--- config.mk ---
export PLATFORM = asap7
export DESIGN_NAME = mp_product_assembler
export DESIGN_NICKNAME = d
export VERILOG_FILES = /design/src/rtl/mp_pkg.sv /design/src/rtl/mp_carry_resolve.sv /design/src/rtl/mp_product_assembler.sv
export SDC_FILE = /design/constraint.sdc
export NUM_CORES = 1
export LEC_CHECK = 0
export ABC_CLOCK_PERIOD_IN_PS = 706
export BUFFER_PORTS_ARGS = -buffer_cell BUFx4_ASAP7_75t_R
export CAP_MARGIN = 20
export CORE_UTILIZATION = 55
export CORNER = WC
export DETAILED_ROUTE_END_ITERATION = 8
export PLACE_DENSITY = 0.82
export SLEW_MARGIN = 30
export SYNTH_ARGS = -nofsm -noshare
export SYNTH_HDL_FRONTEND = slang
export SYNTH_SLANG_ARGS = --single-unit
--- constraint.sdc ---
# times in ps, capacitances in fF
create_clock -name clk -period 706 [get_ports clk]
set_clock_uncertainty 15 [all_clocks]
set_input_delay 141.2 -clock clk [delete_from_list [all_inputs] [get_ports clk]]
set_output_delay 141.2 -clock clk [all_outputs]
set_load 1 [all_outputs]
--- src/rtl/mp_pkg.sv ---
`default_nettype none
// ============================================================================
// Package     : mp_pkg
// Description : Shared constants and types for the sliced multi-precision
//               multiplier output path (digit widths, assembler FSM states,
//               digit+carry pair).
// Revision    : 1.0 - initial release
// ============================================================================
package mp_pkg;

  // Width of one resolved product digit (middle-slice sum field).
  localparam int DIGIT_W = 56;
  // Width of the upper-slice carry field; weight is 2^DIGIT_W of its digit.
  localparam int CARRY_W = 2;

  // Product assembler control states.
  typedef enum logic [1:0] {
    ST_IDLE    = 2'd0,
    ST_COLLECT = 2'd1,
    ST_FLUSH   = 2'd2,
    ST_DONE    = 2'd3
  } asm_state_e;

  // One element of the slice result stream.
  typedef struct packed {
    logic [DIGIT_W-1:0] sum;
    logic [CARRY_W-1:0] carry;
  } digit_pair_t;

endpackage : mp_pkg
`default_nettype wire

--- src/rtl/mp_carry_resolve.sv ---
`default_nettype none
// ============================================================================
// Module      : mp_carry_resolve
// Description : Combinational carry resolution for one digit position:
//               digit = in_sum + prev_carry + prop (low DIGIT_W bits), and the
//               bit above becomes the new single-bit propagate.
// Revision    : 1.0 - initial release
// ============================================================================
module mp_carry_resolve #(
  parameter int DIGIT_W = mp_pkg::DIGIT_W,
  parameter int CARRY_W = mp_pkg::CARRY_W
) (
  input  logic [DIGIT_W-1:0] in_sum,
  input  logic [CARRY_W-1:0] prev_carry,
  input  logic               prop,
  output logic [DIGIT_W-1:0] digit,
  output logic               prop_out
);
  import mp_pkg::*;

  // One bit of headroom is enough: (2^DIGIT_W - 1) + 3 + 1 < 2^(DIGIT_W+1).
  logic [DIGIT_W:0] w_acc;

  // Add the incoming sum digit, the carry left by the previous digit and the propagate bit.
  always_comb begin
    w_acc = {1'b0, in_sum} + (DIGIT_W+1)'(prev_carry) + (DIGIT_W+1)'(prop);
  end

  assign digit    = w_acc[DIGIT_W-1:0];
  assign prop_out = w_acc[DIGIT_W];

endmodule : mp_carry_resolve
`default_nettype wire

--- src/rtl/mp_product_assembler.sv ---
`default_nettype none
// ============================================================================
// Module      : mp_product_assembler
// Description : Collects NUM_DIGITS sum/carry digits from the multiplier
//               slices LSD-first, resolves the carries, packs one wide product
//               and offers it on a valid/ready handshake.
//               Optional macro MP_ASM_PROTO_CHECK_EN builds a sticky protocol
//               error flag (err); without it err is tied low.
// Revision    : 1.0 - initial release
// ============================================================================
module mp_product_assembler #(
  parameter int DIGIT_W    = mp_pkg::DIGIT_W,
  parameter int CARRY_W    = mp_pkg::CARRY_W,
  parameter int NUM_DIGITS = 4,
  // Derived; do not override.
  parameter int PROD_W     = NUM_DIGITS*DIGIT_W + 3
) (
  input  logic               clk,
  input  logic               rst_n,
  input  logic               en,
  input  logic               in_valid,
  output logic               in_ready,
  input  logic [DIGIT_W-1:0] in_sum,
  input  logic [CARRY_W-1:0] in_carry,
  output logic               out_valid,
  input  logic               out_ready,
  output logic [PROD_W-1:0]  prod,
  output logic               err
);
  import mp_pkg::*;

  localparam int CNT_W = (NUM_DIGITS > 1) ? $clog2(NUM_DIGITS) : 1;
  localparam logic [CNT_W-1:0] C_LAST_DIGIT = CNT_W'(NUM_DIGITS-1);

  asm_state_e           state_q,      state_d;
  logic [CNT_W-1:0]     cnt_q,        cnt_d;
  logic [PROD_W-1:0]    prod_q,       prod_d;
  logic                 prop_q,       prop_d;
  logic [CARRY_W-1:0]   prev_carry_q, prev_carry_d;
  logic                 in_ready_q,   in_ready_d;
  logic                 out_valid_q,  out_valid_d;

  logic                 w_accept;
  logic [DIGIT_W-1:0]   w_digit;
  logic                 w_prop;
  logic [2:0]           w_top;

  // in_ready is registered and high exactly while in COLLECT.
  assign w_accept = in_valid & in_ready_q;

  // Final top field: leftover carry of the last digit plus the propagate (max 4).
  assign w_top = 3'(prev_carry_q) + 3'(prop_q);

  mp_carry_resolve #(
    .DIGIT_W (DIGIT_W),
    .CARRY_W (CARRY_W)
  ) u_carry_resolve (
    .in_sum     (in_sum),
    .prev_carry (prev_carry_q),
    .prop       (prop_q),
    .digit      (w_digit),
    .prop_out   (w_prop)
  );

  // Next-state and datapath update for the collect/flush/present sequence.
  always_comb begin
    state_d      = state_q;
    cnt_d        = cnt_q;
    prod_d       = prod_q;
    prop_d       = prop_q;
    prev_carry_d = prev_carry_q;
    in_ready_d   = in_ready_q;
    out_valid_d  = out_valid_q;

    case (state_q)
      ST_IDLE: begin
        // in_valid is deliberately ignored here, even alongside en.
        if (en) begin
          state_d      = ST_COLLECT;
          cnt_d        = '0;
          prod_d       = '0;
          prop_d       = 1'b0;
          prev_carry_d = '0;
          in_ready_d   = 1'b1;
        end
      end

      ST_COLLECT: begin
        if (w_accept) begin
          for (int k = 0; k < NUM_DIGITS; k++) begin
            if (cnt_q == CNT_W'(k)) begin
              prod_d[k*DIGIT_W +: DIGIT_W] = w_digit;
            end
          end
          prop_d       = w_prop;
          prev_carry_d = in_carry;
          cnt_d        = cnt_q + CNT_W'(1);
          if (cnt_q == C_LAST_DIGIT) begin
            state_d    = ST_FLUSH;
            in_ready_d = 1'b0;
          end
        end
      end

      ST_FLUSH: begin
        prod_d[PROD_W-1 -: 3] = w_top;
        state_d               = ST_DONE;
        out_valid_d           = 1'b1;
      end

      ST_DONE: begin
        if (out_ready) begin
          state_d     = ST_IDLE;
          out_valid_d = 1'b0;
        end
      end

      default: begin
        state_d     = ST_IDLE;
        in_ready_d  = 1'b0;
        out_valid_d = 1'b0;
      end
    endcase
  end

  // State and registered outputs; async reset discards any partial product.
  always_ff @(posedge clk or negedge rst_n) begin
    if (!rst_n) begin
      state_q      <= ST_IDLE;
      cnt_q        <= '0;
      prod_q       <= '0;
      prop_q       <= 1'b0;
      prev_carry_q <= '0;
      in_ready_q   <= 1'b0;
      out_valid_q  <= 1'b0;
    end else begin
      state_q      <= state_d;
      cnt_q        <= cnt_d;
      prod_q       <= prod_d;
      prop_q       <= prop_d;
      prev_carry_q <= prev_carry_d;
      in_ready_q   <= in_ready_d;
      out_valid_q  <= out_valid_d;
    end
  end

  assign in_ready  = in_ready_q;
  assign out_valid = out_valid_q;
  assign prod      = prod_q;

`ifdef MP_ASM_PROTO_CHECK_EN
  logic err_q, err_d;
  logic w_bad_valid;
  logic w_bad_en;

  // Digits are only legal while collecting; start pulses only while idle.
  assign w_bad_valid = in_valid & (state_q != ST_COLLECT);
  assign w_bad_en    = en & (state_q != ST_IDLE);

  // Sticky error flag, cleared only by reset.
  always_comb begin
    err_d = err_q | w_bad_valid | w_bad_en;
  end

  // Error flag register.
  always_ff @(posedge clk or negedge rst_n) begin
    if (!rst_n) begin
      err_q <= 1'b0;
    end else begin
      err_q <= err_d;
    end
  end

  assign err = err_q;
`else
  assign err = 1'b0;
`endif

endmodule : mp_product_assembler
`default_nettype wire

--- asap7_excerpts/config.mk ---
# From asap7/config.mk (excerpt)
# The design's config.mk overrides what is set with ?=.
export DONT_USE_CELLS          = *x1p*_ASAP7* *xp*_ASAP7*
export DONT_USE_CELLS          += SDF* ICG*
export IO_PLACER_H             ?= M4
export IO_PLACER_V             ?= M5
export PLACE_DENSITY ?= 0.60
export MIN_ROUTING_LAYER       ?= M2
export MIN_CLK_ROUTING_LAYER   ?= M4
export MAX_ROUTING_LAYER       ?= M7
--- asap7_excerpts/tech.lef ---
# From asap7/lef/asap7_tech_1x_201209.lef (excerpt)
LAYER M1
  TYPE ROUTING ;
  DIRECTION VERTICAL ;
  PITCH 0.036 ;
  WIDTH 0.018 ;
END M1
LAYER M2
  TYPE ROUTING ;
  DIRECTION HORIZONTAL ;
  WIDTH 0.018 ;
  PITCH 0.045 0.036 ;
END M2
LAYER M3
  TYPE ROUTING ;
  DIRECTION VERTICAL ;
  PITCH 0.036 ;
  WIDTH 0.018 ;
END M3
LAYER M4
  TYPE ROUTING ;
  DIRECTION HORIZONTAL ;
  PITCH 0.048 ;
  WIDTH 0.024 ;
END M4
LAYER M5
  TYPE ROUTING ;
  DIRECTION VERTICAL ;
  PITCH 0.048 ;
  WIDTH 0.024 ;
END M5
LAYER M6
  TYPE ROUTING ;
  DIRECTION HORIZONTAL ;
  PITCH 0.064 ;
  WIDTH 0.032 ;
END M6
LAYER M7
  TYPE ROUTING ;
  DIRECTION VERTICAL ;
  PITCH 0.064 ;
  WIDTH 0.032 ;
  TYPE ROUTING ;
  DIRECTION VERTICAL ;
END M7
# From asap7/lef/asap7sc7p5t_28_R_1x_220121a.lef (excerpt)
SITE asap7sc7p5t
  CLASS CORE ;
  SIZE 0.054 BY 0.270 ;
END asap7sc7p5t
--- asap7_excerpts/setRC.tcl ---
# From asap7/setRC.tcl (excerpt)
# kohm/um and fF/um, for estimates until the routed wires are extracted.
set_layer_rc -layer M2 -resistance 4.62311E-02 -capacitance 1.84542E-01
set_layer_rc -layer M3 -resistance 3.63251E-02 -capacitance 1.53955E-01
set_layer_rc -layer M4 -resistance 2.03083E-02 -capacitance 1.89434E-01
set_layer_rc -layer M5 -resistance 1.93005E-02 -capacitance 1.71593E-01
set_layer_rc -layer M6 -resistance 1.18619E-02 -capacitance 1.76146E-01
set_layer_rc -layer M7 -resistance 1.25311E-02 -capacitance 1.47030E-01
set_wire_rc -signal -resistance 3.23151E-02 -capacitance 1.73323E-01
set_wire_rc -clock -resistance 5.13971E-02 -capacitance 1.44549E-01
--- asap7_excerpts/cells.lib ---
/* An excerpt, not the whole library; the values are those that the flow read. Cells: for some kinds
   of gate, the type with the most instances after synthesis (run 1). Some cells of the worst setup
   path after synthesis (run 1) are included. Delay tables are given for some arcs of that path, cut
   to the rows and columns near its slews and loads. Where several tables fit an arc's edges, the
   slowest sets its delay; tables that set no delay on this path are left out. Further tables are
   examples, with their first few index points only. Units and nominal conditions, the same in each
   file, are given once. Everything else is left out. */
/* asap7/lib/NLDM/asap7sc7p5t_AO_RVT_SS_nldm_211120.lib.gz */
library (asap7sc7p5t_AO_RVT_SS_nldm_211120) {
  delay_model : table_lookup;
  capacitive_load_unit (1,ff);
  leakage_power_unit : "1pW";
  time_unit : "1ps";
  voltage_unit : "1V";
  nom_temperature : 100;
  nom_voltage : 0.63;
  operating_conditions (PVT_0P63V_100C) {
    process : 1;
    temperature : 100;
    voltage : 0.63;
  }
  cell (AO21x1_ASAP7_75t_R) {
    area : 0.08748;
    leakage_power () {
      value : 1595.57;
    }
    pin (Y) {
      direction : output;
      function : "(A1 * A2) + (B)";
    }
    pin (A1) {
      direction : input;
      capacitance : 0.514506;
    }
    pin (A2) {
      direction : input;
      capacitance : 0.528252;
    }
    pin (B) {
      direction : input;
      capacitance : 0.529141;
    }
  }
}
/* asap7/lib/NLDM/asap7sc7p5t_INVBUF_RVT_SS_nldm_220122.lib.gz */
library (asap7sc7p5t_INVBUF_RVT_SS_nldm_211120) {
  lu_table_template (delay_template_7x7_x1) {
    variable_1 : input_net_transition;
    variable_2 : total_output_net_capacitance;
  }
  cell (INVx1_ASAP7_75t_R) {
    area : 0.04374;
    leakage_power () {
      value : 707.158;
    }
    pin (Y) {
      direction : output;
      function : "!A";
      timing () {
        related_pin : "A";
        timing_sense : negative_unate;
        timing_type : combinational;
        cell_rise (delay_template_7x7_x1) {
          index_1 ("10, 20, 40, 80");
          index_2 ("1.44, 2.88, 5.76, 11.52");
          values ( \
            "16.4251, 25.6911, 44.1006, 80.8881", \
            "20.0288, 29.3156, 47.7034, 84.4857", \
            "26.8262, 36.9058, 55.3468, 92.0173", \
            "36.0015, 49.924, 70.5385, 107.323" \
          );
        }
      }
    }
    pin (A) {
      direction : input;
      capacitance : 0.578766;
    }
  }
}
/* asap7/lib/NLDM/asap7sc7p5t_OA_RVT_SS_nldm_211120.lib.gz */
library (asap7sc7p5t_OA_RVT_SS_nldm_211120) {
  lu_table_template (delay_template_7x7_x1) {
    variable_1 : input_net_transition;
    variable_2 : total_output_net_capacitance;
  }
  cell (OAI22x1_ASAP7_75t_R) {
    area : 0.1458;
    leakage_power () {
      value : 2409.13;
    }
    pin (Y) {
      direction : output;
      function : "(!A1 * !A2) + (!B1 * !B2)";
      timing () {
        related_pin : "B1";
        timing_sense : negative_unate;
        timing_type : combinational;
        when : "(A1 * A2 * !B2)";
        cell_rise (delay_template_7x7_x1) {
          index_1 ("20, 40, 80");
          index_2 ("0.72, 1.44, 2.88");
          values ( \
            "21.4183, 26.0464, 35.296", \
            "25.8588, 31.0012, 40.3159", \
            "32.1424, 38.3522, 49.3085" \
          );
        }
      }
    }
    pin (A1) {
      direction : input;
      capacitance : 0.986373;
    }
    pin (A2) {
      direction : input;
      capacitance : 1.12479;
    }
    pin (B1) {
      direction : input;
      capacitance : 0.900174;
    }
    pin (B2) {
      direction : input;
      capacitance : 1.03847;
    }
  }
}
/* asap7/lib/NLDM/asap7sc7p5t_SEQ_RVT_SS_nldm_220123.lib */
library (asap7sc7p5t_SEQ_RVT_SS_nldm_220123) {
  lu_table_template (delay_template_7x7) {
    variable_1 : input_net_transition;
    variable_2 : total_output_net_capacitance;
  }
  power_lut_template (passive_power_template_7x1) {
    variable_1 : input_transition_time;
  }
  cell (DFFASRHQNx1_ASAP7_75t_R) {
    area : 0.37908;
    leakage_power () {
      value : 4004.39;
    }
    pin (QN) {
      direction : output;
      function : "IQN";
      timing () {
        related_pin : "CLK";
        timing_sense : non_unate;
        timing_type : rising_edge;
        cell_fall (delay_template_7x7) {
          index_1 ("5, 10");
          index_2 ("0.72, 1.44, 2.88");
          values ( \
            "80.3453, 89.6984, 103.894", \
            "82.1774, 91.5516, 105.75" \
          );
        }
      }
    }
    pin (CLK) {
      direction : input;
      capacitance : 0.433982;
      internal_power () {
        when : "(!D * !RESETN * !SETN * !QN)";
        rise_power (passive_power_template_7x1) {
          index_1 ("5, 10, 20");
          values ( \
            "0.212268, 0.210696, 0.208206" \
          );
        }
      }
    }
    pin (D) {
      direction : input;
      capacitance : 0.527811;
    }
    pin (RESETN) {
      direction : input;
      capacitance : 0.704025;
    }
    pin (SETN) {
      direction : input;
      capacitance : 1.02641;
    }
    ff (IQN,IQNN) {
      clear : "!SETN";
      clocked_on : "CLK";
      next_state : "!D";
      preset : "!RESETN";
    }
  }
}
/* asap7/lib/NLDM/asap7sc7p5t_SIMPLE_RVT_SS_nldm_211120.lib.gz */
library (asap7sc7p5t_SIMPLE_RVT_SS_nldm_211120) {
  lu_table_template (delay_template_7x7_x1) {
    variable_1 : input_net_transition;
    variable_2 : total_output_net_capacitance;
  }
  cell (AND3x1_ASAP7_75t_R) {
    area : 0.08748;
    leakage_power () {
      value : 1507.8;
    }
    pin (Y) {
      direction : output;
      function : "(A * B * C)";
    }
    pin (A) {
      direction : input;
      capacitance : 0.548668;
    }
    pin (B) {
      direction : input;
      capacitance : 0.511133;
    }
    pin (C) {
      direction : input;
      capacitance : 0.510343;
    }
  }
  cell (AND4x2_ASAP7_75t_R) {
    area : 0.11664;
    pin (Y) {
      direction : output;
      function : "(A * B * C * D)";
      timing () {
        related_pin : "B";
        timing_sense : positive_unate;
        timing_type : combinational;
        cell_rise (delay_template_7x7_x1) {
          index_1 ("10, 20, 40");
          index_2 ("2.88, 5.76");
          values ( \
            "58.6372, 70.6791", \
            "60.9657, 73.0195", \
            "65.751, 77.7386" \
          );
        }
      }
    }
    pin (A) {
      direction : input;
      capacitance : 0.551918;
    }
    pin (B) {
      direction : input;
      capacitance : 0.510145;
    }
    pin (C) {
      direction : input;
      capacitance : 0.506516;
    }
    pin (D) {
      direction : input;
      capacitance : 0.524189;
    }
  }
  cell (AND5x2_ASAP7_75t_R) {
    area : 0.2916;
    pin (Y) {
      direction : output;
      function : "(A * B * C * D * E)";
      timing () {
        related_pin : "C";
        timing_sense : positive_unate;
        timing_type : combinational;
        cell_rise (delay_template_7x7_x1) {
          index_1 ("40, 80, 160");
          index_2 ("5.76, 11.52, 23.04");
          values ( \
            "79.0701, 99.7352, 137.756", \
            "86.6662, 107.408, 145.431", \
            "98.04, 119.258, 157.772" \
          );
        }
      }
    }
    pin (A) {
      direction : input;
      capacitance : 0.930814;
    }
    pin (B) {
      direction : input;
      capacitance : 0.885103;
    }
    pin (C) {
      direction : input;
      capacitance : 0.912315;
    }
    pin (D) {
      direction : input;
      capacitance : 0.881985;
    }
    pin (E) {
      direction : input;
      capacitance : 0.86807;
    }
  }
  cell (FAx1_ASAP7_75t_R) {
    area : 0.20412;
    pin (CON) {
      direction : output;
      function : "(!A * !B) + (!A * !CI) + (!B * !CI)";
      timing () {
        related_pin : "B";
        timing_sense : negative_unate;
        timing_type : combinational;
        when : "(A * !CI)";
        cell_fall (delay_template_7x7_x1) {
          index_1 ("20, 40, 80");
          index_2 ("0.72, 1.44, 2.88");
          values ( \
            "27.1778, 33.797, 46.5615", \
            "33.8558, 40.5601, 53.4669", \
            "44.6751, 53.2477, 67.4254" \
          );
        }
      }
    }
    pin (SN) {
      direction : output;
      function : "(A * B * !CI) + (A * !B * CI) + (!A * B * CI) + (!A * !B * !CI)";
    }
    pin (A) {
      direction : input;
      capacitance : 1.68142;
    }
    pin (B) {
      direction : input;
      capacitance : 1.83977;
    }
    pin (CI) {
      direction : input;
      capacitance : 1.3961;
    }
  }
  cell (XNOR2x2_ASAP7_75t_R) {
    area : 0.16038;
    pin (Y) {
      direction : output;
      function : "(A * B) + (!A * !B)";
      timing () {
        related_pin : "B";
        timing_sense : negative_unate;
        timing_type : combinational;
        when : "!A";
        cell_fall (delay_template_7x7_x1) {
          index_1 ("20, 40");
          index_2 ("2.88, 5.76");
          values ( \
            "61.5495, 70.5937", \
            "66.9726, 76.0082" \
          );
        }
      }
    }
    pin (A) {
      direction : input;
      capacitance : 0.902191;
    }
    pin (B) {
      direction : input;
      capacitance : 0.858791;
    }
  }
}
# Use of the excerpt's cells after synthesis (run 1)
# synth_cells_by_type
cell_type,count,area_um2
INVx1,240,10.498
DFFASRHQNx1,236,89.463
AO21x1,117,10.235
OAI22x1,114,16.621
AND3x1,104,9.098
XNOR2x2,33,5.293
AND4x2,5,0.583
AND5x2,2,0.583
FAx1,2,0.408
other types (23),263,25.267
all cells,1116,168.049

# Slew, load and delay along the worst setup path after synthesis (run 1)
# OpenSTA, ideal clock, no wires.
# synth_path_start
kind,flip-flop to flip-flop
launch_clock_arrival_ps,0.0
# synth_arcs
cell_type,pins,edge_in_out,input_transition_ps,fanout,output_load_fF,arc_delay_ps,out_arrival_ps
DFFASRHQNx1,CLK->QN,rise->fall,0.0,3,1.95,92.9,92.9
INVx1,A->Y,fall->rise,50.3,2,2.31,35.9,128.8
FAx1,B->CON,rise->fall,45.0,1,0.58,33.8,162.6
INVx1,A->Y,fall->rise,36.1,2,2.27,31.3,193.9
FAx1,CI->CON,rise->fall,40.7,2,1.48,38.8,232.7
INVx1,A->Y,fall->rise,52.0,6,3.30,43.6,276.3
AND4x1,A->Y,rise->rise,57.8,2,1.10,56.1,332.4
AND4x2,B->Y,rise->rise,29.0,7,4.33,69.2,401.6
AND5x2,C->Y,rise->rise,46.8,2,1.33,64.5,466.1
XNOR2x2,B->Y,rise->fall,25.2,4,3.81,65.9,532.0
OAI22x1,B1->Y,fall->rise,30.6,1,0.53,22.5,554.4
# synth_capture
arrival_ps,554.4
required_ps,650.0
slack_ps,95.5

==> reports/qor.csv, run 1 <==
stage;metric;value;unit
run_status;status;complete, no violations;
placement;io_buffer_count;291;
route;vias;12800;
setup_path;cp.arrival;764;ps
flow_run;maxCapViolCount;0;
route;drt-pass1-iter-count;4;
cts;cts_buffers;28;
power_and_ir_drop;irDropWorstVdd;2.57;mV
synth;synth_top_area_frac;0.532;
route;wire_per_inst;2.46;µm
cts;clock_sink_count;236;
route;drc;0;
synth;synth_area;168;µm²
grt;grt_max_degree;95;
synth;synthTopCellsByCount;INVx1, DFFASRHQNx1, AO21x1, OAI22x1, AND3x1;
grt;grt_pass1_wl;6540;µm
setup_path;end_kind;flop;
placement;dp_hpwl;3180;µm
timing;min_period;675;ps
synth;synth.top_cells.by_area;DFFASRHQNx1, OAI22x1, INVx1;
cts;clkLatencyLatePin;145;ps
cts;clk_pin_slew_worst_paths;24;ps
route;first_iter_violations;314;
finish;layout-drive-gt1-share;0.288;
timing;max_slew_margin;0.328;
die;die_area;379;µm²
grt;grt_pass1_vias;11700;
timing;hold_slack;12.8;ps
synth;synth_seq_cells;236;
die;std_cell_rows;64;
setup_path;crit_type;flop to flop;
timing;finalSetupTns;0;ps
cts;cts_tree;built;
timing;slew_violations;0;
route;via_per_inst;7.22;
timing;hold_violations;0;
die;io_pins;293;
synth;yosysSeqAreaShare;0.532;
power_and_ir_drop;p_per_area;7340;nW/µm²
timing;grt_setup_unrepaired;false;
synth;ys_types;32;
synth;synthCells;1116;
grt;grt_util_all_layers;0.135;
die;core;301;µm²
route;postRouteAntennaNets;0;
synth;synth.most_common_cell;INVx1;
placement;gp_congestion;0.595;
timing;finalCritPeriodShare;0.956;
finish;final_util;0.721;
synth;avgSynthCellArea;0.151;µm²
cts;cts_resized;0;
timing;setup_viol;0;
die;dieHeight;19.5;µm
setup_path;cp-start-kind;flop;
die;initial_utilization;0.558;
synth;yosys_warnings;1;
route;wl;4380;µm
synth;synth-main-ff-cell;DFFASRHQNx1;
finish;area_growth;29.3;%
grt;grt_overflow_total;0;
setup_path;path_max_fanout;10;
finish;nets;1699;
synth;synth_area_leader_cell;DFFASRHQNx1;
synth;async_flop_share;1.00;
cts;clk_path_buf_depth;3;
cts;htreeDepth;1;
power_and_ir_drop;total_power;1.59;mW
setup_path;required;794;ps
setup_path;reg2reg_depth;11;
timing;worst_slew_pin_slew;215;ps
timing;fmax;1480;MHz
cts;root_buffer;BUFx4;
die;die_w;19.5;µm
worst_hold_path;hold_class;input port to async pin;
power_and_ir_drop;p_leak;2340;nW
finish;diodes;0;
-- through the flow --
| step | cell area (µm²) | instances | setup WS, ps |
|---|---|---|---|
| 2_1_floorplan | 178 | 1351 | 95.5 |
| 3_3_place_gp | 209 | 1725 | 21.8 |
| 3_5_place_dp | 209 | 1725 | 11.7 |
| 4_1_cts | 216 | 1772 | 28.1 |
| 5_1_grt | 217 | 1778 | 7.84 |
| 6_report | 217 | 1778 | 30.7 |
-- cells by family after synthesis --
kind of cell,Yosys count,synth area share
AO/OA/AOI/OAI,245,0.169
flip-flops,236,0.532
XOR/XNOR,53,0.0506
adder cells (fa/ha/maj),3,0.00321
buffers and inverters,303,0.0916
AND/OR/NAND/NOR,274,0.152
other,2,0.000521
-- power by group --
part,leakage (nW),switching [mW],internal [mW]
combinational,1710,0.367,0.410
sequential,507,0.0917,0.476
clock,126,0.104,0.143
total,2340,0.563,1.03
-- cell usage in the layout, fill, tap and decap left out, types with 18 or more instances in the layout --
cell type,n
OAI22x1,114
AND2x2,41
XOR2x2,20
XNOR2x2,33
NOR2x1,63
DFFASRHQNx1,236
AND3x1,104
BUFx8,30
BUFx4,293
AO21x1,117
AND5x1,18
TIEHIx1,236
INVx1,239
AND4x1,25
-- routing by layer --
layer  track usage  part of all wire  wire [µm]  up-vias
M1               -                 -          -     4450
M3           0.258              0.47       2040     1242
M6               0                 0          0        0
M4          0.0424              0.15        674      241
M5          0.0639             0.075        330        2
M7               0                 0          0        -
M2           0.306              0.30       1330     6905
-- sequential cells by signal, indices dropped and copies added, names as in the netlist --
| name | flops |
|---|---|
| out_valid | 1 |
| cnt_q | 2 |
| state_q | 2 |
| prop_q | 1 |
| prev_carry_q | 2 |
| prod | 227 |
| in_ready | 1 |
-- area by class of cell --
| type | instances | area [µm²] |
|---|---|---|
| clock buffers | 46 | 6.90 |
| flip-flops and latches | 236 | 89.5 |
| inverters | 241 | 10.6 |
| multi-input cells | 575 | 63.1 |
| well taps | 128 | 3.73 |
| repair buffers | 315 | 33.2 |
| tie cells | 237 | 10.4 |
| fillers | 1490 | 84.0 |
-- final timing paths --
check	from	end	slack, ps
max	prop_q	prod[146]	31
min	rst_n	prod[206]	13
max reg2reg	prop_q	prod[146]	31
min reg2reg	prod[147]	prod[147]	69
max in group asynchronous	rst_n	prod[127]	439
min in group clk	out_ready	out_valid	24
-- critical path: stages (launching register included) --
cell	delay, ps
DFFASRHQNx1	105
INVx1	39
FAx1	35
INVx1	33
FAx1	42
INVx1	50
AND4x1	62
BUFx2	58
AND2x2	43
AND4x2	54
XNOR2x2	68
OAI22x1	26
-- timing repair --
item | 4_1_cts | 5_1_grt
setup buffers | 0 | 0
hold buffers | 1 | 0
hold endpoints to repair | 44 | 0
Note: power is estimated with default switching activity, not from simulation.
==> inputs of run 2 (changes only) <==
--- a/config.mk
+++ b/config.mk
@@ -5,13 +5,14 @@
 export SDC_FILE = /design/constraint.sdc
 export NUM_CORES = 1
 export LEC_CHECK = 0
+export ABC_AREA = 1
 export ABC_CLOCK_PERIOD_IN_PS = 706
 export BUFFER_PORTS_ARGS = -buffer_cell BUFx4_ASAP7_75t_R
 export CAP_MARGIN = 20
 export CORE_UTILIZATION = 55
 export CORNER = WC
 export DETAILED_ROUTE_END_ITERATION = 8
-export PLACE_DENSITY = 0.82
+export PLACE_DENSITY = 0.8
 export SLEW_MARGIN = 30
 export SYNTH_ARGS = -nofsm -noshare
 export SYNTH_HDL_FRONTEND = slang
==> reports/qor.csv, run 2 <==
stage;metric;value;unit;change
die;initial_utilization;0.555;;-0.00294
grt;grt_pass1_wl;7200;µm;+10%
grt;grt_pass1_vias;13200;;+12%
grt;grt_max_degree;82;;-14%
synth;avgSynthCellArea;0.134;µm²;-11%
synth;ys_types;34;;+6.3%
synth;synth_area;193;µm²;+15%
route;drc;0;;unchanged
cts;clock_sink_count;236;;unchanged
grt;grt_util_all_layers;0.131;;-0.00415
setup_path;cp_cell_sequence;INVx1, FAx1, INVx1, FAx1, NOR2x2, NAND2x2, NOR2x2, NAND2x1, XNOR2x2, NAND2x1, NOR2x1, AO21x1;;
setup_path;required;830;ps;+35 ps
cts;clkLatencyLatePin;149;ps;+4 ps
timing;worst_slew_pin_slew;221;ps;+5.82 ps
finish;final_util;0.696;;-0.0251
setup_path;end_kind;flop;;
setup_path;crit_type;flop to flop;;
power_and_ir_drop;switching_share;0.372;;+0.0189
power_and_ir_drop;p_leak;2310;nW;-1.2%
route;via_per_inst;6.84;;-5.2%
die;core;348;µm²;+15%
timing;hold_violations;0;;unchanged
finish;final_common_cell;INVx1;;
power_and_ir_drop;power.internal;1.17;mW;+14%
synth;synth_top_area_frac;0.463;;-0.0690
power_and_ir_drop;total_power;1.87;mW;+17%
route;first_iter_violations;351;;+12%
power_and_ir_drop;p_clk_frac;0.127;;-0.028
route;drt-pass1-iter-count;4;;unchanged
timing;hold_slack;3.05;ps;-9.72 ps
synth;synthCells;1441;;+29%
route;wl;4760;µm;+8.7%
cts;cts_resized;0;;unchanged
timing;finalSetupTns;0;ps;unchanged
synth;synth_seq_cells;236;;unchanged
synth;synth.most_common_cell;INVx1;;
placement;io_buffer_count;291;;unchanged
placement;dp_hpwl;3610;µm;+13%
timing;finalCritPeriodShare;0.928;;-0.0282
die;std_cell_rows;69;;+7.8%
setup_path;path_max_fanout;5;;-5
route;vias;14500;;+13%
power_and_ir_drop;p_per_area;7730;nW/µm²;+5.4%
timing;fmax;1530;MHz;+3.0%
synth;synth_area_leader_cell;DFFASRHQNx1;;
synth;async_flop_share;1.00;;unchanged
timing;slew_violations;0;;unchanged
setup_path;cp.arrival;779;ps;+15 ps
route;wire_per_inst;2.24;µm;-8.8%
setup_path;critPathMaxStageDelay;102;ps;-3 ps
die;die_area;430;µm²;+13%
die;die_w;20.7;µm;+6.4%
power_and_ir_drop;switching_power;0.697;mW;+24%
power_and_ir_drop;pwr-share-comb;0.548;;+0.059
synth;yosys_warnings;1;;unchanged
finish;nets;2034;;+20%
cts;clk_path_buf_depth;3;;unchanged
setup_path;slowest_stage;DFFASRHQNx1;;
die;dieHeight;20.7;µm;+6.4%
power_and_ir_drop;irDropWorstVdd;4.10;mV;+60%
finish;stdcell_area;242;µm²;+11%
finish;nFillCells;1840;;+23%
finish;area_growth;25.5;%;
timing;min_period;655;ps;-19.9 ps
cts;cts_tree;built;;
synth;synth-main-ff-cell;DFFASRHQNx1;;
timing;max_slew_margin;0.310;;-0.0182
flow_run;maxCapViolCount;0;;unchanged
synth;yosysSeqAreaShare;0.463;;-0.0690
finish;mostFrequentLayoutCells;INVx1, BUFx4, DFFASRHQNx1, TIEHIx1, AOI21x1;;
finish;largest_register_ffs;227;;unchanged
cts;root_buffer;BUFx4;;
run_status;status;complete, no violations;;
synth;synthTopCellsByCount;INVx1, DFFASRHQNx1, AOI21x1, NOR2x1, AND2x2;;
cts;cts_buffers;29;;+3.6%
placement;gp_congestion;0.584;;-1.8%
timing;grt_setup_unrepaired;false;;
power_and_ir_drop;p_seq_frac;0.325;;-0.031
finish;diodes;0;;unchanged
grt;grt_overflow_total;0;;unchanged
timing;setup_viol;0;;unchanged
die;io_pins;293;;unchanged
cts;htreeDepth;1;;unchanged
route;postRouteAntennaNets;0;;unchanged
setup_path;cp-start-kind;flop;;
cts;clk_pin_slew_worst_paths;23;ps;about the same
finish;layout-drive-gt1-share;0.280;;-0.00897
synth;synth.top_cells.by_area;DFFASRHQNx1, AOI21x1, NOR2x1;;
placement;dpl_cell_area;235;µm²;+13%
worst_hold_path;hold_class;input port to async pin;;
[run 2: stage by stage]
stage	cells	setup WS [ps]
after global routing	2120	23.5
after global placement	2069	25.5
after floorplan	1676	74.4
after CTS	2118	52.5
after detailed placement	2073	23.4
final	2120	50.6
[run 2: cell type report]
type,instances,area [µm²],share of cell area
clock inverter,2,0.146,0.000602
multi-input combinational,843,85.1,0.351
tap,138,4.02,0.0166
timing repair buffer,320,33.5,0.138
sequential,236,89.5,0.369
inverter,302,13.4,0.0554
clock buffer,42,6.30,0.0260
tie,237,10.4,0.0428
[run 2: path summary, 6_finish.rpt]
| kind | from | endpoint | slack, ps | cells after the start |
|---|---|---|---|---|
| hold / removal | rst_n | prod[189] | 3 | 2 |
| setup reg to reg | prop_q | prod[185] | 51 | 12 |
| setup / recovery | prop_q | prod[185] | 51 | 12 |
| hold reg to reg | prod[56] | prod[56] | 69 | 1 |
| max in group asynchronous | rst_n | prod[46] | 435 | 3 |
| min in group clk | in_carry[0] | prev_carry_q[0] | 23 | 2 |
[run 2: kinds of logic (layout without fill, tap and decap cells)]
family	after synthesis	count (layout)	synth area share
xor+xnor	10	10	0.00831
compound gates	306	306	0.173
buf+inv	360	666	0.0955
other cells	2	237	0.000453
flops	236	236	0.463
simple gates	523	523	0.256
fa+ha+maj	4	4	0.00347
[run 2: worst max-delay path: cells and delay by family, from the launching register on]
family                   cells  cell delay [ps]
buffers and inverters        2               81
flip-flops                   1              102
AO/OA/AOI/OAI                1               41
AND/OR/NAND/NOR              6              218
XOR/XNOR                     1               62
adder cells (fa/ha/maj)      2              124
[run 2: what timing repair did]
action	4_1_cts	5_1_grt
endpoints found under the hold margin	78	0
setup buffers	0	0
hold buffers	1	0
[run 2: power by group through the flow]
stage,sequential [mW],combinational (mW),clock [mW]
after floorplan,0.599,0.677,0
after global placement,0.612,1.00,0
after detailed placement,0.613,1.02,0
after CTS,0.608,1.02,0.238
after global routing,0.616,1.08,0.250
final,0.609,1.03,0.238
[run 2: metal layers]
layer  up-vias  GRT usage  wire length, µm
M7           -          0                0
M2        7932      0.309             1620
M4         232     0.0340              617
M3        1111      0.253             2210
M1        5222          -                -
M5          10     0.0518              311
M6           0          0                1
==> inputs of run 3 (changes only) <==
--- a/config.mk
+++ b/config.mk
@@ -12,7 +12,7 @@
 export CORE_UTILIZATION = 55
 export CORNER = WC
 export DETAILED_ROUTE_END_ITERATION = 8
-export PLACE_DENSITY = 0.8
+export PLACE_DENSITY = 0.82
 export SLEW_MARGIN = 30
 export SYNTH_ARGS = -nofsm -noshare
 export SYNTH_HDL_FRONTEND = slang
==> reports/qor.csv, run 3 (same netlist as run 2, synthesis figures left out) <==
stage;metric;value;unit;change
run_status;status;complete, no violations;;
route;wl;4800;µm;+0.84%
setup_path;slowest_stage;DFFASRHQNx1;;
finish;final_common_cell;INVx1;;
power_and_ir_drop;p_leak;2310;nW;-0.21%
route;first_iter_violations;307;;-13%
setup_path;crit_type;flop to flop;;
grt;grt_pass1_wl;7360;µm;+2.2%
setup_path;crit_end;prod[45];;
placement;dp_slack;23.9;ps;+0.508 ps
setup_path;critical_path_depth;12;;unchanged
setup_path;crit-reg2reg-launch;prop_q;;
setup_path;end_kind;flop;;
setup_path;crit_family;simple AND/OR/NAND/NOR gates;;
route;postRouteAntennaNets;0;;unchanged
grt;use_m3;0.263;;+0.0101
power_and_ir_drop;p_per_area;7780;nW/µm²;+0.61%
placement;gp_congestion;0.605;;+3.6%
cts;clk_pin_slew_worst_paths;24;ps;about the same
timing;hold_violations;0;;unchanged
die;core;348;µm²;unchanged
power_and_ir_drop;irDropWorstVdd;3.51;mV;-14%
placement;dp_hpwl;3640;µm;+0.80%
setup_path;crit_buf_inv;2;;unchanged
cts;root_buffer;BUFx4;;
timing;setup_viol;0;;unchanged
setup_path;cp-startpoint;prop_q;;
finish;largest_register_ffs;227;;unchanged
grt;grt_pass1_vias;13400;;+2.1%
flow_run;maxCapViolCount;0;;unchanged
finish;instances_no_fill;2123;;+0.14%
die;die_w;20.7;µm;unchanged
finish;mostFrequentLayoutCells;INVx1, BUFx4, DFFASRHQNx1, TIEHIx1, AOI21x1;;
timing;slew_violations;0;;unchanged
die;std_cell_rows;69;;unchanged
placement;io_buffer_count;291;;unchanged
timing;fmax;1510;MHz;-0.95%
cts;cts_resized;0;;unchanged
timing;max_slew_margin;0.346;;+0.0361
power_and_ir_drop;p_seq_frac;0.323;;-0.002
setup_path;cp-start-kind;flop;;
cts;cts_buffers;29;;unchanged
cts;htreeDepth;1;;unchanged
setup_path;required;796;ps;-34 ps
finish;area_growth;25.7;%;
timing;fin_ws;44.4;ps;-6.25 ps
power_and_ir_drop;p_clk_frac;0.135;;+0.008
route;via_per_inst;6.84;;about the same
finish;final_util;0.697;;+0.00126
setup_path;path_max_fanout;6;;+1
route;drt-pass1-iter-count;4;;unchanged
die;initial_utilization;0.555;;unchanged
grt;grt.busiest_layer;M2;;
die;dieHeight;20.7;µm;unchanged
route;vias;14500;;+0.090%
setup_path;critPathMaxStageDelay;103;ps;about the same
timing;finalSetupTns;0;ps;unchanged
finish;nets;2032;;-0.098%
finish;diodes;0;;unchanged
grt;grt_util_all_layers;0.134;;+0.00276
cts;clkLatencyLatePin;148;ps;about the same
worst_hold_path;hold_class;input port to async pin;;
cts;clk_path_buf_depth;3;;unchanged
timing;grt_setup_unrepaired;false;;
power_and_ir_drop;switching_share;0.372;;about the same
setup_path;reg2reg_to;prod[45];;
grt;grt_util_m4;0.0416;;+0.00758
grt;use_m2;0.304;;-0.00441
timing;min_period;662;ps;+6.25 ps
power_and_ir_drop;pwr-share-comb;0.542;;-0.006
route;drc;0;;unchanged
die;io_pins;293;;unchanged
power_and_ir_drop;power.internal;1.18;mW;+0.83%
power_and_ir_drop;switching_power;0.702;mW;+0.73%
finish;layout-drive-gt1-share;0.281;;+0.00109
die;die_area;430;µm²;unchanged
timing;worst_slew_pin_slew;209;ps;-11.6 ps
setup_path;cp_cell_sequence;INVx1, FAx1, INVx1, FAx1, NOR2x2, NAND2x2, NOR2x2, AND2x4, NAND3x1, AND2x2, OAI21x1, AOI21x1;;
grt;grt_max_degree;89;;+8.5%
grt;grt_overflow_total;0;;unchanged
cts;clock_sink_count;236;;unchanged
timing;finalCritPeriodShare;0.937;;+0.00886
placement;placed_cells;2071;;-0.096%
setup_path;reg2reg_slack;44;ps;-6 ps
cts;cts_tree;built;;
route;wire_per_inst;2.26;µm;+0.70%
setup_path;cp.arrival;752;ps;-27 ps
setup_path;reg2reg_depth;12;;unchanged
==> run 3: changes by cell type in the layout (fill, tap and decap cells not counted) <==
cell	delta
BUFx2	-2
BUFx3	+1
BUFx5	+2
BUFx8	+6
INVx4	+2
BUFx16f	-2
BUFx12f	+1
INVx3	-2
BUFx6f	-3
==> run 3: worst min-delay path by stage <==
| stage | start | end | cells after the start |
|---|---|---|---|
| final | rst_n | prod[189] | 2 |
| after detailed placement | prod[113] | prod[113] | 1 |
| after floorplan | prod[168] | prod[168] | 1 |
| after global placement | prod[112] | prod[112] | 1 |
| after CTS | rst_n | prod[189] | 2 |
| after global routing | rst_n | prod[189] | 2 |
==> run 3: power groups by stage <==
stage	clock network, mW	registers [mW]	logic [mW]
after floorplan	0	0.599	0.677
after global placement	0	0.612	0.998
after detailed placement	0	0.614	1.02
after CTS	0.255	0.609	1.03
after global routing	0.266	0.617	1.07
final	0.254	0.610	1.02
==> run 3: stage by stage <==
step	area (µm²)	power [mW]	hold WS [ps]
6_report	243	1.89	13.9
3_3_place_gp	234	1.61	66.9
3_5_place_dp	235	1.64	68.3
4_1_cts	242	1.89	18.2
2_1_floorplan	203	1.28	64.0
5_1_grt	243	1.96	11.4
==> run 3: cell type report <==
| class | count | area (µm²) |
|---|---|---|
| Fill cell | 1848 | 105 |
| Timing Repair Buffer | 318 | 33.2 |
| Clock inverter | 2 | 0.175 |
| Clock buffer | 47 | 7.01 |
| Tap cell | 138 | 4.02 |
| Sequential cell | 236 | 89.5 |
| Inverter | 302 | 13.4 |
| Multi-Input combinational cell | 843 | 85.1 |
| Tie cell | 237 | 10.4 |
==> run 3: timing repair <==
action                                 CTS  global route
endpoints found under the hold margin   27             0
setup buffers                            0             0
hold buffers                             1             0
==> run 3: per-layer routing <==
metal / routed length (µm) / vias to the layer above / part of all wire
M7: 0 / - / 0
M6: 0 / 0 / 0
M5: 312 / 4 / 0.065
M4: 657 / 234 / 0.14
M3: 2280 / 1199 / 0.47
M2: 1550 / 7859 / 0.32
M1: - / 5224 / -
